==> src/rtl/core_pkg.sv <==
// Shared core definitions: ARM condition codes, NZCV bit positions and the
// hazard-controller state encoding.
package core_pkg;

  typedef enum logic [3:0] {
    CC_EQ = 4'h0, CC_NE = 4'h1, CC_CS = 4'h2, CC_CC = 4'h3,
    CC_MI = 4'h4, CC_PL = 4'h5, CC_VS = 4'h6, CC_VC = 4'h7,
    CC_HI = 4'h8, CC_LS = 4'h9, CC_GE = 4'hA, CC_LT = 4'hB,
    CC_GT = 4'hC, CC_LE = 4'hD, CC_AL = 4'hE, CC_NV = 4'hF
  } cond_e;

  localparam int N_BIT = 3;
  localparam int Z_BIT = 2;
  localparam int C_BIT = 1;
  localparam int V_BIT = 0;

  localparam logic [3:0] COND_AL = 4'b1110;

  typedef enum logic [1:0] {
    ST_IDLE = 2'd0,
    ST_BUSY = 2'd1,
    ST_HOLD = 2'd2
  } hz_state_e;

endpackage

==> src/rtl/flag_hazard_ctrl_cond.sv <==
// conditionCheck: combinational ARM condition evaluator against an NZCV word.
module conditionCheck
  import core_pkg::*;
(
  input  logic [3:0] cond,
  input  logic [3:0] status_ID,
  output logic       pass
);

  logic n, z, c, v;

  assign n = status_ID[N_BIT];
  assign z = status_ID[Z_BIT];
  assign c = status_ID[C_BIT];
  assign v = status_ID[V_BIT];

  always_comb begin
    pass = 1'b0;
    case (cond_e'(cond))
      CC_EQ: pass = z;
      CC_NE: pass = !z;
      CC_CS: pass = c;
      CC_CC: pass = !c;
      CC_MI: pass = n;
      CC_PL: pass = !n;
      CC_VS: pass = v;
      CC_VC: pass = !v;
      CC_HI: pass = c && !z;
      CC_LS: pass = !c || z;
      CC_GE: pass = (n == v);
      CC_LT: pass = (n != v);
      CC_GT: pass = !z && (n == v);
      CC_LE: pass = z || (n != v);
      CC_AL: pass = 1'b1;
      default: pass = 1'b0;
    endcase
  end

endmodule

==> src/rtl/flag_hazard_ctrl.sv <==
// Owns the committed NZCV register, counts in-flight flag writers and stalls
// ID when a conditional instruction would read flags that are not yet final.
module flag_hazard_ctrl
  import core_pkg::*;
#(
  parameter int PEND_W = 2,
  parameter int PERF_W = 16
) (
  input  logic              clk,
  input  logic              rst,
  input  logic              freeze,
  input  logic              flush,
  input  logic              id_valid,
  input  logic [3:0]        id_cond,
  input  logic              id_s,
  input  logic              ex_flag_wr,
  input  logic [3:0]        ex_status,
  output logic [3:0]        status_ID,
  output logic              id_exec,
  output logic              id_stall,
  output logic [PEND_W-1:0] pend_cnt,
  output logic [PERF_W-1:0] stall_cycles,
  output logic              err_underflow
);

  localparam logic [PEND_W-1:0] PEND_MAX = '1;
  localparam logic [PEND_W-1:0] PEND_ONE = {{(PEND_W-1){1'b0}}, 1'b1};
  localparam logic [PERF_W-1:0] PERF_MAX = '1;
  localparam logic [PERF_W-1:0] PERF_ONE = {{(PERF_W-1){1'b0}}, 1'b1};

  logic [3:0]        status_q, status_d;
  logic [PEND_W-1:0] pend_q, pend_d;
  logic [PERF_W-1:0] perf_q, perf_d;
  logic              err_q, err_d;
  hz_state_e         state_q, state_d;

  logic hazard, full, issue, inc, dec, count_stall;

  conditionCheck u_cond (
    .cond      (id_cond),
    .status_ID (status_q),
    .pass      (id_exec)
  );

  // Flags become visible only after the commit edge, so a stalled reader
  // releases one cycle after the last writer completes.
  assign hazard   = id_valid && (id_cond != COND_AL) && (pend_q != '0);
  assign full     = id_valid && id_s && (pend_q == PEND_MAX);
  assign id_stall = hazard || full;

  assign issue = id_valid && !id_stall && !freeze && !flush;
  assign inc   = issue && id_s && id_exec;
  assign dec   = ex_flag_wr && (pend_q != '0);

  assign count_stall = id_stall && !freeze && (state_q != ST_IDLE);

  always_comb begin
    pend_d   = pend_q;
    status_d = status_q;
    err_d    = err_q;
    perf_d   = perf_q;
    if (inc && !dec) begin
      pend_d = pend_q + PEND_ONE;
    end else if (dec && !inc) begin
      pend_d = pend_q - PEND_ONE;
    end
    if (ex_flag_wr) begin
      status_d = ex_status;
      if (pend_q == '0) begin
        err_d = 1'b1;
      end
    end
    if (count_stall && (perf_q != PERF_MAX)) begin
      perf_d = perf_q + PERF_ONE;
    end
  end

  always_comb begin
    state_d = state_q;
    case (state_q)
      ST_IDLE: begin
        if (inc && !dec) state_d = ST_BUSY;
      end
      ST_BUSY: begin
        if (pend_d == '0)                        state_d = ST_IDLE;
        else if (id_stall && !freeze && !flush)  state_d = ST_HOLD;
      end
      ST_HOLD: begin
        if (pend_d == '0)              state_d = ST_IDLE;
        else if (flush || !id_stall)   state_d = ST_BUSY;
      end
      default: state_d = ST_IDLE;
    endcase
  end

  always_ff @(posedge clk or posedge rst) begin
    if (rst) begin
      status_q <= '0;
      pend_q   <= '0;
      perf_q   <= '0;
      err_q    <= 1'b0;
      state_q  <= ST_IDLE;
    end else begin
      status_q <= status_d;
      pend_q   <= pend_d;
      perf_q   <= perf_d;
      err_q    <= err_d;
      state_q  <= state_d;
    end
  end

  assign status_ID     = status_q;
  assign pend_cnt      = pend_q;
  assign stall_cycles  = perf_q;
  assign err_underflow = err_q;

endmodule

==> config.mk <==
export PLATFORM = ihp-sg13g2
export DESIGN_NAME = flag_hazard_ctrl
export DESIGN_NICKNAME = d
export VERILOG_FILES = /design/src/rtl/core_pkg.sv /design/src/rtl/flag_hazard_ctrl_cond.sv /design/src/rtl/flag_hazard_ctrl.sv
export SDC_FILE = /design/constraint.sdc
export NUM_CORES = 1
export LEC_CHECK = 0
export ABC_AREA = 1
export BUFFER_PORTS_ARGS = -buffer_cell sg13g2_buf_2
export CAP_MARGIN = 30
export CORE_MARGIN = 30
export CORE_UTILIZATION = 49
export CTS_CLUSTER_DIAMETER = 30
export DETAILED_ROUTE_END_ITERATION = 8
export PLACE_DENSITY = 0.76
export SYNTH_ARGS = -nofsm -noshare
export SYNTH_HDL_FRONTEND = slang
export SYNTH_SLANG_ARGS = --single-unit
==> constraint.sdc <==
create_clock -name clk -period 1.82 [get_ports clk]
set_clock_uncertainty 0.15 [all_clocks]
set_input_delay 0.273 -clock clk [delete_from_list [all_inputs] [get_ports clk]]
set_output_delay 0.273 -clock clk [all_outputs]
set_load 0.01 [all_outputs]
Word-level counts from Yosys, hierarchy flattened:

Index checks and enable logic that the tools add are counted.

* register bits: 25
* input port bits: 15
* output and inout port bits: 25
* word-level logic and storage cells: 80

* add/sub/neg operators: 3
* equality and inequality tests: 24
* multiplexer cells: 9
* reduce and logical (&&, ||, !) cells: 39

Operators with widths (number)
* == test 4 bit (second input constant): 7
* logical AND 1 bit: 18
* adder 16 x 1 -> 16 bit (second input constant): 1
* == test 4 x 3 -> 1 bit (second input constant): 4
* != test 16 bit (second input constant): 1
* case mux 1 bit (15 select lines): 1
* 2-to-1 mux 2 bit: 7
* logical NOT 1 bit: 9
* == test 4 x 2 -> 1 bit (second input constant): 2
* logical NOT 2 bit: 3
* != test 3 bit (second input constant): 2
* case mux 2 bit (3 select lines): 1
* == test 2 bit (second input constant): 2
* == test 4 x 1 -> 1 bit (second input constant): 1
* logical NOT 4 bit: 1
* logical OR 1 bit: 4
* != test 4 bit (second input constant): 1
* nonzero test 2 bit: 2
* AND reduction 3 bit: 1
* adder 2 x 1 -> 2 bit (second input constant): 1
* == test 2 x 1 -> 1 bit (second input constant): 1
* != test 2 bit (second input constant): 1
* AND reduction 2 bit: 1
* subtractor 2 x 1 -> 2 bit (second input constant): 1
* other kinds (2): 2

Longest topological paths before layout:

Gate-level depths: netlist (run 1).

* word-level depth: 17
* gate-level depth with buffers: 17
* depth with buffers taken out: 16

Cells and area by module:

A second synthesis (run 1) with hierarchy kept.

* cells, all modules: 184
* area total of the unflattened synthesis: 2661.7 um^2

By module, submodules not included
* flag_hazard_ctrl: instances 1, cells an instance 146, area each 2365.9 um^2, seq. area each 1224.7 um^2
* conditionCheck: instances 1, cells an instance 38, area each 295.7 um^2, seq. area each 0.0 um^2

Worst setup path after synthesis (run 1):

OpenSTA, ideal clock, no wires.

* path type: register to register
* start point: reg perf_q[1], in the netlist stall_cycles[1]
* end point: reg perf_q[2], in the netlist stall_cycles[2]
* library setup time: 0.125 ns
* data arrival time: 1.376 ns
* required time: 1.545 ns
* slack: 0.168 ns
* cell stages (with the launch flop): 18
* buffers on the path: 1
* clock period less this slack: 1.652 ns
* cell sequence: dfrbpq_1 > nand3_1 > nor2_1 > nand2_2 > nor2_2 > nand2_2 > nor2_2 > nand2_2 > nor2_2 > nand2_2 > nor2_2 > nand2_2 > nor2_2 > nand3_1 > buf_4 > nand3_1 > nor2b_1 > xor2_1

* longest elaborated chain between the ends: 2
* elaborated cells on any way between the ends: 3
* those cells by class: add/sub: 1; eq/ne: 1; reduce/logical: 1

RTL lines
* start, declared: RTL line flag_hazard_ctrl.sv:33 `logic [PERF_W-1:0] perf_q, perf_d;`
* start signal, assigned: RTL line flag_hazard_ctrl.sv:106 `perf_q <= perf_d;`
* branches (longest 2 deep; another with adder 16 x 1 -> 16 bit)

Parallel ways; which one is timed is not known.
A chain may end at the register's enable or synchronous reset.

Worst setup path after layout (run 1):

* start point: reg perf_q[1], in the netlist stall_cycles[1]
* end point: reg perf_q[5], in the netlist stall_cycles[5]

The elaborated chain is that of the path after synthesis.

==> results.py, run 1 <==
metrics = {
    "status": {
        "outcome": "complete, but fails checks",
        "violations": "setup timing",
    },
    "yosys": {
        "syn_inst": 158,
        "synth_top_area_share_pct": 50.1,
        "synth_largest_area_cell": "dfrbpq_1",
        "ys_warn_count": 1,
        "ys_ff_latch": 25,
        "ys_seq_area_share_pct": 50.1,
        "syn_area_per_cell_um2": 15.5,
        "ys_top_cells_by_area": "dfrbpq_1, xnor2_1, nand2_1, nand3_1, inv_1",
        "netlist-cell-type-count": 24,
        "synth_nets": 173,
        "synthesis.area_um2": 2440,
    },
    "setup_path": {
        "critical_path.top_delay_family": "simple AND/OR/NAND/NOR gates",
        "critPathLaunchType": "flip-flop",
        "max_stage_delay_ns": 0.19,
        "cp_num_buf_inv": 0,
        "cp_slowest_cell": "dfrbpq_1",
        "cp-end-kind": "flip-flop",
        "arrival_ns": 1.75,
        "worstPathCellList": "nand3_1 > nor2_2 > nand2_2 > nor2_2 > nand2_2 > nor2_2 > nand2_2 > nor2_2 > nand2_2 > nor2_2 > nand2_2 > nor2_2 > nand3_1 > nand2_2 > nor2_1 > xnor2_1",
        "critical_path_class": "reg -> reg",
        "crit_required_ns": 1.75,
        "cp_max_fo": 7,
    },
    "grt": {
        "grt_antenna_before_repair": 0,
        "grt_busiest_layer": "Metal2",
        "grtUsageTotal_pct": 4.22,
        "grt_pass1_wl_um": 8010,
        "grtUsagemetal2_pct": 11.4,
        "grtUsagemetal4_pct": 0,
        "grt_max_degree": 9,
        "first_global_vias": 1207,
        "global_route.usage.metal3_pct": 6.13,
        "grt_overflow": 0,
    },
    "finish": {
        "syn2layout_area_growth_pct": 23.6,
        "layout-drive-gt1-share_pct": 27.5,
        "layout.nets": 236,
        "fillers": 252,
        "fin_util_pct": 63.3,
        "diodes": 0,
    },
    "sta": {
        "drv_slew": 0,
        "setup_violations": 2,
        "drv_fanout": 0,
        "fin_crit_ns": 1.82,
        "whs_ns": 0.0930,
        "worst_pin_slew_ns": 0.240,
        "max_freq_mhz": 549,
        "relSlewSlack_pct": 90.4,
        "tns_ns": -0.00391,
        "final-hold-violation-count": 0,
        "rsz0062_at_grt": "true",
        "fin_crit_sh_pct": 100,
        "fin_ws_ns": -0.00256,
    },
    "route": {
        "vias": 1218,
        "drt_iter0_drc": 64,
        "drt_pre_antenna_iters": 4,
        "drc": 0,
        "drt_wl_total_um": 5220,
        "drtAntennaViolNets": 0,
        "wl_metal2_um": 2980,
        "wire_per_inst_um": 23.5,
        "route.metal3.wl_um": 2100,
        "wl_metal4_um": 136,
        "vias_per_cell": 5.49,
    },
    "die": {
        "die_y_um": 131,
        "num_rows": 18,
        "tapCellCount": 0,
        "start_util_pct": 51.2,
        "die_w_um": 131,
        "io_pins": 40,
        "dieArea_um2": 17100,
        "coreArea_um2": 4770,
    },
    "job": {
        "cap_violations": 0,
    },
    "clock_network": {
        "htreeDepth": 2,
        "path_clk_slew_ns": 0.05,
        "clock_sinks": 25,
        "cts.path.max_buffers": 2,
        "cts_inserted_buffers": 5,
        "clock_latency_ns": 0.20,
        "ctsRootBufferMaster": "buf_4",
        "cts_tree": "done",
    },
    "power": {
        "ir_drop_mv": 3.43,
        "powerDensity_nw_per_um2": 425,
        "fin_total_pwr_uw": 1280,
        "p_leak_uw": 0.124,
    },
    "placed_design": {
        "place_congestion": 0.519,
        "dp_hpwl_um": 4330,
        "port_buffers": 39,
    },
    "worst_hold_path": {
        "holdCritPathClass": "in -> reg",
    },
}
-- stage by stage --
| stage | setup WS, ns | cell area [um2] | instances |
|---|---|---|---|
| 3_3_place_gp | 0.0942 | 2840 | 204 |
| 3_5_place_dp | -0.0302 | 2840 | 204 |
| 2_1_floorplan | 0.168 | 2440 | 158 |
| 4_1_cts | 0.00767 | 2950 | 214 |
| 6_report | -0.00256 | 3020 | 222 |
| 5_1_grt | -0.158 | 3020 | 222 |
-- sequential cells by signal, indices dropped and copies added, names as in the netlist --
register,count
err_underflow,1
status_ID,4
state_q,2
pend_cnt,2
stall_cycles,16
-- logic make-up (layout without fill, tap and decap cells) --
group / count (synthesis) / in the layout / synth area share (%)
DFF: 25 / 25 / 50.1
muxes: 3 / 3 / 2.23
AOI/OAI and AO/OA: 11 / 11 / 4.68
buffers and inverters: 24 / 88 / 5.80
xor gates and xnor gates: 16 / 16 / 9.51
and+or+nand+nor: 79 / 79 / 27.6
-- per-layer routing --
layer / up-vias / share of wire, %
Metal1: 647 / -
Metal2: 536 / 57
Metal3: 35 / 40
Metal4: 0 / 2.6
Metal5: - / 0
-- report_power, final --
part	switching (uW)	total (uW)	internal [uW]
registers	27.2	816	788
clock network	121	227	107
logic	132	239	107
total	280	1280	1000
-- worst reg2reg max path: cells and delay by family (launching register included) --
kind | cells | stage delay [ns]
flops | 1 | 0.19
xor+xnor | 1 | 0.09
simple gates | 15 | 1.27
-- placed cells by master, fill, tap and decap left out, types with 3 or more instances in the layout --
| master | count |
|---|---|
| nor2b_1 | 3 |
| inv_1 | 25 |
| a21oi_1 | 4 |
| nor2_1 | 11 |
| buf_1 | 18 |
| buf_2 | 40 |
| nor2_2 | 9 |
| nand2_1 | 27 |
| o21ai_1 | 3 |
| buf_4 | 5 |
| nand3_1 | 15 |
| mux2_1 | 3 |
| nor3_1 | 3 |
| nand2_2 | 6 |
| dfrbpq_1 | 25 |
| xnor2_1 | 14 |
-- area by class of cell --
| cell class | count | area, um2 | share of cell area (%) |
|---|---|---|---|
| clock buffers | 5 | 72.6 | 2.41 |
| clock inverters | 3 | 16.3 | 0.541 |
| inverters | 22 | 120 | 3.97 |
| multi-input cells | 109 | 1090 | 36.1 |
| flip-flops and latches | 25 | 1220 | 40.6 |
| repair buffers | 58 | 494 | 16.4 |
-- synth_stat cells (all sizes together) --
cell,count
buf,2
nor2b,3
nor2,20
nand3,15
nand2b,1
xor2,2
nand3b,1
inv,22
nor4,1
mux2,3
a22oi,1
a21o,2
a21oi,4
nor3,4
nand4,1
a221oi,1
nand2,33
xnor2,14
dfrbpq,25
o21ai,3
-- worst paths after layout --
path,start,endpoint,slack (ns),cells after the start
max reg2reg,stall_cycles[1],stall_cycles[5],-0.003,16
min in group asynchronous,rst,status_ID[0],0.19,2
max,stall_cycles[1],stall_cycles[5],-0.003,16
max in group asynchronous,rst,status_ID[2],1.03,3
min,ex_status[1],status_ID[1],0.09,3
min reg2reg,err_underflow,err_underflow,0.15,1
-- what timing repair did --
action,CTS,global route
hold buffers,0,0
resized for setup,2,3
pin swaps,1,7
endpoints found under the setup margin,11,14
setup buffers,2,8
(Power assumes the default switching activity.)
==> run 2, diff against run 1 <==
--- a/config.mk
+++ b/config.mk
@@ -12,7 +12,8 @@
 export CORE_UTILIZATION = 49
 export CTS_CLUSTER_DIAMETER = 30
 export DETAILED_ROUTE_END_ITERATION = 8
-export PLACE_DENSITY = 0.76
+export PLACE_DENSITY = 0.75
 export SYNTH_ARGS = -nofsm -noshare
 export SYNTH_HDL_FRONTEND = slang
+export SYNTH_HIERARCHICAL = 1
 export SYNTH_SLANG_ARGS = --single-unit
==> results.py, run 2 <==
metrics = {
    "yosys": {
        "synth_comb_area_leader": "simple AND/OR/NAND/NOR gates",
        "syn_inst": 184,
        "ys_ff_latch": 25,
        "synth_most_common_cell": "nand2_1",
        "synth_top_area_share_pct": 46.0,
        "syn_area_per_cell_um2": 14.5,
        "muxShareOfSynthArea_pct": 2.73,
        "ys_seq_area_share_pct": 46.0,
        "synth_largest_area_cell": "dfrbpq_1",
        "synthesis.area_um2": 2660,
        "netlist-cell-type-count": 25,
        "yosys.area_share.simple_pct": 28.6,
        "ys_warn_count": 4,
        "ys_top_cells_by_area": "dfrbpq_1, nand2_1, o21ai_1, xnor2_1, inv_1",
        "synth_nets": 199,
        "synth_xor_xnor_area_share_pct": 6.54,
        "synth_compound_area_share_pct": 8.11,
        "yosys_most_used_dff": "dfrbpq_1",
        "synth_common_cells": "nand2_1, inv_1, dfrbpq_1, o21ai_1, nor2_1",
    },
    "sta": {
        "rsz0062_at_grt": "false",
        "fin_crit_ns": 1.63,
        "relSlewSlack_pct": 90.8,
        "setup_violations": 0,
        "fin_crit_sh_pct": 89.4,
        "tns_ns": 0,
        "worst_pin_slew_ns": 0.230,
        "drv_fanout": 0,
        "max_freq_mhz": 614,
        "final-hold-violation-count": 0,
        "drv_slew": 0,
    },
    "die": {
        "die_w_um": 134,
        "start_util_pct": 50.5,
        "num_rows": 19,
        "tapCellCount": 0,
        "die_y_um": 134,
        "io_pins": 40,
        "dieArea_um2": 17900,
        "coreArea_um2": 5270,
    },
    "finish": {
        "layout_commonest_cell": "buf_2",
        "regArea_um2": 1220,
        "multi_input_area_um2": 1230,
        "fin_area_um2": 3130,
        "layout_common_cells": "buf_2, nand2_1, inv_1, dfrbpq_1, o21ai_1",
        "fillers": 300,
        "layout.nets": 252,
        "syn2layout_area_growth_pct": 17.7,
        "diodes": 0,
        "layout-drive-gt1-share_pct": 24.4,
        "largest_register_ffs": 16,
    },
    "route": {
        "wire_per_inst_um": 21.3,
        "route.metal3.wl_um": 2290,
        "vias": 1256,
        "drt_iter0_drc": 37,
        "drc": 0,
        "vias_per_cell": 5.28,
        "wl_metal2_um": 2700,
        "wl_metal4_um": 74,
        "drt_wl_total_um": 5060,
        "drt_pre_antenna_iters": 4,
        "drtAntennaViolNets": 0,
    },
    "setup_path": {
        "cp_slowest_cell": "dfrbpq_1",
        "r2r_slack_ns": 0.19,
        "crit_start": "stall_cycles[0]",
        "worstRegToRegCells": 10,
        "cp-end-kind": "flip-flop",
        "critPathLaunchType": "flip-flop",
        "critical_path_class": "reg -> reg",
        "r2r-start": "stall_cycles[0]",
        "rr_endpoint": "stall_cycles[14]",
        "crit_required_ns": 1.75,
        "max_stage_delay_ns": 0.24,
        "cp_max_fo": 4,
        "crit_top_cell": "nor3_2",
        "critical_path.endpoint": "stall_cycles[14]",
        "worstPathCellList": "nand2_2 > nor3_2 > nand4_1 > nor3_2 > nand3_1 > buf_1 > nor3_2 > nand3_1 > nor3_1 > nor2b_1",
        "arrival_ns": 1.56,
    },
    "placed_design": {
        "dpl_cell_area_um2": 3020,
        "dp_hpwl_um": 4190,
        "place_congestion": 0.503,
        "port_buffers": 39,
    },
    "grt": {
        "grt_pass1_wl_um": 8140,
        "grtUsagemetal2_pct": 9.43,
        "grt_overflow": 0,
        "grt_max_degree": 9,
        "grtUsageTotal_pct": 3.98,
        "global_route.usage.metal3_pct": 6.65,
        "grtUsagemetal4_pct": 0.154,
        "first_global_vias": 1344,
        "grt_antenna_before_repair": 0,
        "grt_busiest_layer": "Metal2",
    },
    "clock_network": {
        "cts_inserted_buffers": 5,
        "clock_latency_ns": 0.19,
        "holdBufCountCts": 0,
        "clock_sinks": 25,
        "htreeDepth": 2,
        "cts_tree": "done",
        "path_clk_slew_ns": 0.05,
        "cts.path.max_buffers": 2,
        "ctsRootBufferMaster": "buf_4",
    },
    "worst_hold_path": {
        "holdCritPathClass": "in -> reg",
        "hold_depth": 2,
    },
    "power": {
        "ir_drop_mv": 2.05,
        "p_leak_uw": 0.146,
        "powerDensity_nw_per_um2": 430,
    },
    "job": {
        "cap_violations": 0,
    },
    "status": {
        "outcome": "finished clean",
    },
}
==> run 2: power breakdown <==
part	switching [uW]	internal, uW
Combinational	148	113
Clock	118	106
Sequential	49.3	812
Total	315	1030
==> run 2: cell type report <==
cell class                      count  area share, %
Sequential cell                    25           39.1
Clock inverter                      3          0.521
Inverter                           28           5.10
Clock buffer                        5           2.32
Multi-Input combinational cell    128           39.2
Timing Repair Buffer               49           13.7
==> run 2: per-stage QoR <==
| stage | power (uW) | hold slack (ns) | setup slack, ns | utilization (%) | cells |
|---|---|---|---|---|---|
| 2_1_floorplan | 1030 | 0.134 | 0.195 | - | 184 |
| 3_3_place_gp | 1130 | 0.129 | 0.125 | 57.3 | 228 |
| 3_5_place_dp | 1130 | 0.140 | 0.114 | 57.3 | 228 |
| 4_1_cts | 1350 | 0.115 | 0.127 | 59.0 | 236 |
| 5_1_grt | 1400 | 0.114 | 0.00753 | 59.4 | 238 |
| 6_report | 1350 | 0.121 | 0.192 | 59.4 | 238 |
==> run 2: metal layers <==
layer	vias to the layer above	part of all wire [%]
Metal1	712	-
Metal5	-	0
Metal4	0	1.5
Metal2	532	53
Metal3	12	45
==> run 2: worst min-delay path by stage <==
| stage | to | slack, ns | startpoint |
|---|---|---|---|
| detailed placement | err_underflow | 0.14 | err_underflow |
| global placement | err_underflow | 0.13 | err_underflow |
| finish | status_ID[0] | 0.12 | ex_status[0] |
| CTS | status_ID[2] | 0.12 | ex_status[2] |
| floorplan | err_underflow | 0.13 | err_underflow |
| global route | status_ID[2] | 0.11 | ex_status[2] |
==> run 2: worst max-delay path, delay by kind of cell, from the launching register on <==
family                 cells  cell delay [ns]
and+or+nand+nor            9             1.03
DFF                        1             0.24
buffers and inverters      1             0.10
==> run 2: timing repair <==
| action | 4_1_cts | 5_1_grt |
|---|---|---|
| gates resized for setup | 0 | 1 |
| endpoints found under the setup margin | 0 | 11 |
| setup buffers | 0 | 2 |
| hold endpoints to repair | 0 | 0 |
==> run 2: cell families (layout without fill, tap and decap cells) <==
family | after synthesis | count (layout)
AO/OA/AOI/OAI | 23 | 23
XOR/XNOR | 12 | 12
buffers and inverters | 31 | 85
flip-flops | 25 | 25
multiplexers | 4 | 4
AND/OR/NAND/NOR | 89 | 89
==> run 3, diff against run 2 <==
--- a/config.mk
+++ b/config.mk
@@ -9,10 +9,11 @@
 export BUFFER_PORTS_ARGS = -buffer_cell sg13g2_buf_2
 export CAP_MARGIN = 30
 export CORE_MARGIN = 30
-export CORE_UTILIZATION = 49
+export CORE_UTILIZATION = 54
 export CTS_CLUSTER_DIAMETER = 30
 export DETAILED_ROUTE_END_ITERATION = 8
-export PLACE_DENSITY = 0.75
+export PLACE_DENSITY = 0.81
+export SETUP_SLACK_MARGIN = 0.05
 export SYNTH_ARGS = -nofsm -noshare
 export SYNTH_HDL_FRONTEND = slang
 export SYNTH_HIERARCHICAL = 1
==> results.py, run 3 (synthesis results as in run 2) <==
metrics = {
    "finish": {
        "fillers": 226,
        "diodes": 0,
        "layout.nets": 265,
        "layout_commonest_cell": "buf_2",
        "fin_area_um2": 3280,
        "layout_common_cells": "buf_2, nand2_1, inv_1, dfrbpq_1, buf_1",
        "layout-drive-gt1-share_pct": 26.3,
        "largest_register_ffs": 16,
        "syn2layout_area_growth_pct": 23.4,
    },
    "setup_path": {
        "crit_required_ns": 1.75,
        "critical_path_class": "reg -> reg",
        "critPathLaunchType": "flip-flop",
        "cp-end-kind": "flip-flop",
        "arrival_ns": 1.63,
        "cp_max_fo": 4,
    },
    "worst_hold_path": {
        "holdCritPathClass": "in -> reg",
    },
    "clock_network": {
        "htreeDepth": 2,
        "path_clk_slew_ns": 0.04,
        "ctsRootBufferMaster": "buf_4",
        "cts_tree": "done",
        "clock_sinks": 25,
        "cts_inserted_buffers": 5,
        "cts.path.max_buffers": 2,
        "holdBufCountCts": 0,
        "clock_latency_ns": 0.19,
    },
    "sta": {
        "fin_crit_ns": 1.70,
        "fin_crit_sh_pct": 93.6,
        "fin_ws_ns": 0.117,
        "drv_slew": 0,
        "drv_fanout": 0,
        "final-hold-violation-count": 0,
        "rsz0062_at_grt": "true",
        "setup_violations": 0,
        "tns_ns": 0,
        "worst_pin_slew_ns": 0.228,
        "max_freq_mhz": 587,
        "relSlewSlack_pct": 90.9,
    },
    "placed_design": {
        "dp_hpwl_um": 4050,
        "place_congestion": 0.531,
        "port_buffers": 39,
        "dpl_cell_area_um2": 3040,
        "preCtsSetupSlack_ns": 0.102,
    },
    "route": {
        "drc": 0,
        "drt_iter0_drc": 55,
        "drt_pre_antenna_iters": 4,
        "drtAntennaViolNets": 0,
        "vias": 1332,
        "vias_per_cell": 5.31,
        "drt_wl_total_um": 5200,
        "wire_per_inst_um": 20.7,
    },
    "job": {
        "cap_violations": 0,
    },
    "status": {
        "outcome": "finished clean",
    },
    "die": {
        "start_util_pct": 56.2,
        "coreArea_um2": 4740,
        "tapCellCount": 0,
        "num_rows": 18,
        "dieArea_um2": 17000,
        "io_pins": 40,
        "die_y_um": 130,
        "die_w_um": 130,
    },
    "grt": {
        "grt_antenna_before_repair": 0,
        "grt_max_degree": 9,
        "grtUsageTotal_pct": 4.00,
        "grt_pass1_wl_um": 7800,
        "grt_overflow": 0,
        "first_global_vias": 1298,
    },
    "power": {
        "powerDensity_nw_per_um2": 422,
        "ir_drop_mv": 3.47,
        "p_leak_uw": 0.111,
    },
}
[run 3: worst paths after layout]
path | startpoint | end | slack (ns) | cells past startpoint
worst max-delay path | stall_cycles[1] | stall_cycles[14] | 0.12 | 10
worst min-delay path | ex_status[0] | status_ID[0] | 0.12 | 2
worst max register to register | stall_cycles[1] | stall_cycles[14] | 0.12 | 10
worst min register to register | stall_cycles[8] | stall_cycles[8] | 0.15 | 2
max in group asynchronous | rst | stall_cycles[1] | 0.89 | 4
min in group asynchronous | rst | state_q[1] | 0.20 | 2
[run 3: per-stage QoR]
step | hold WS [ns] | cells | utilization [%] | total power, uW
2_1_floorplan | 0.134 | 184 | - | 1030
3_3_place_gp | 0.121 | 230 | 64.1 | 1120
3_5_place_dp | 0.143 | 230 | 64.1 | 1130
4_1_cts | 0.113 | 238 | 66.0 | 1350
5_1_grt | 0.112 | 251 | 69.3 | 1450
6_report | 0.120 | 251 | 69.3 | 1390
[run 3: cell type report]
class,instances,area (um2),share of cell area (%)
Inverter,28,160,4.86
Multi-Input combinational cell,128,1230,37.5
Timing Repair Buffer,62,572,17.4
Sequential cell,25,1230,37.6
Clock buffer,5,72.6,2.21
Clock inverter,3,16.3,0.497
[run 3: where the power goes]
part	switching [uW]	internal, uW
Combinational	161	140
Sequential	47.6	818
Clock	112	106
[run 3: routing by layer]
| layer | track usage (%) | routed length (um) | up-vias |
|---|---|---|---|
| Metal4 | 0 | 146 | 0 |
| Metal1 | - | - | 739 |
| Metal2 | 9.69 | 2840 | 566 |
| Metal3 | 6.65 | 2210 | 27 |
| Metal5 | 0 | 0 | - |
[run 3: repair_timing]
item                                    4_1_cts  5_1_grt
gates resized for setup                       0       15
setup buffers                                 0       13
endpoints found under the hold margin         0        0
endpoints found under the setup margin        0       15
[run 3: critical path: stages (launching register included)]
cell	delay, ns
dfrbpq_2	0.21
nand2_2	0.07
nor3_2	0.12
nand4_1	0.18
nor3_2	0.17
nand3_1	0.13
buf_2	0.11
nor3_2	0.10
nand3_1	0.18
nor3_1	0.11
nor2b_1	0.05
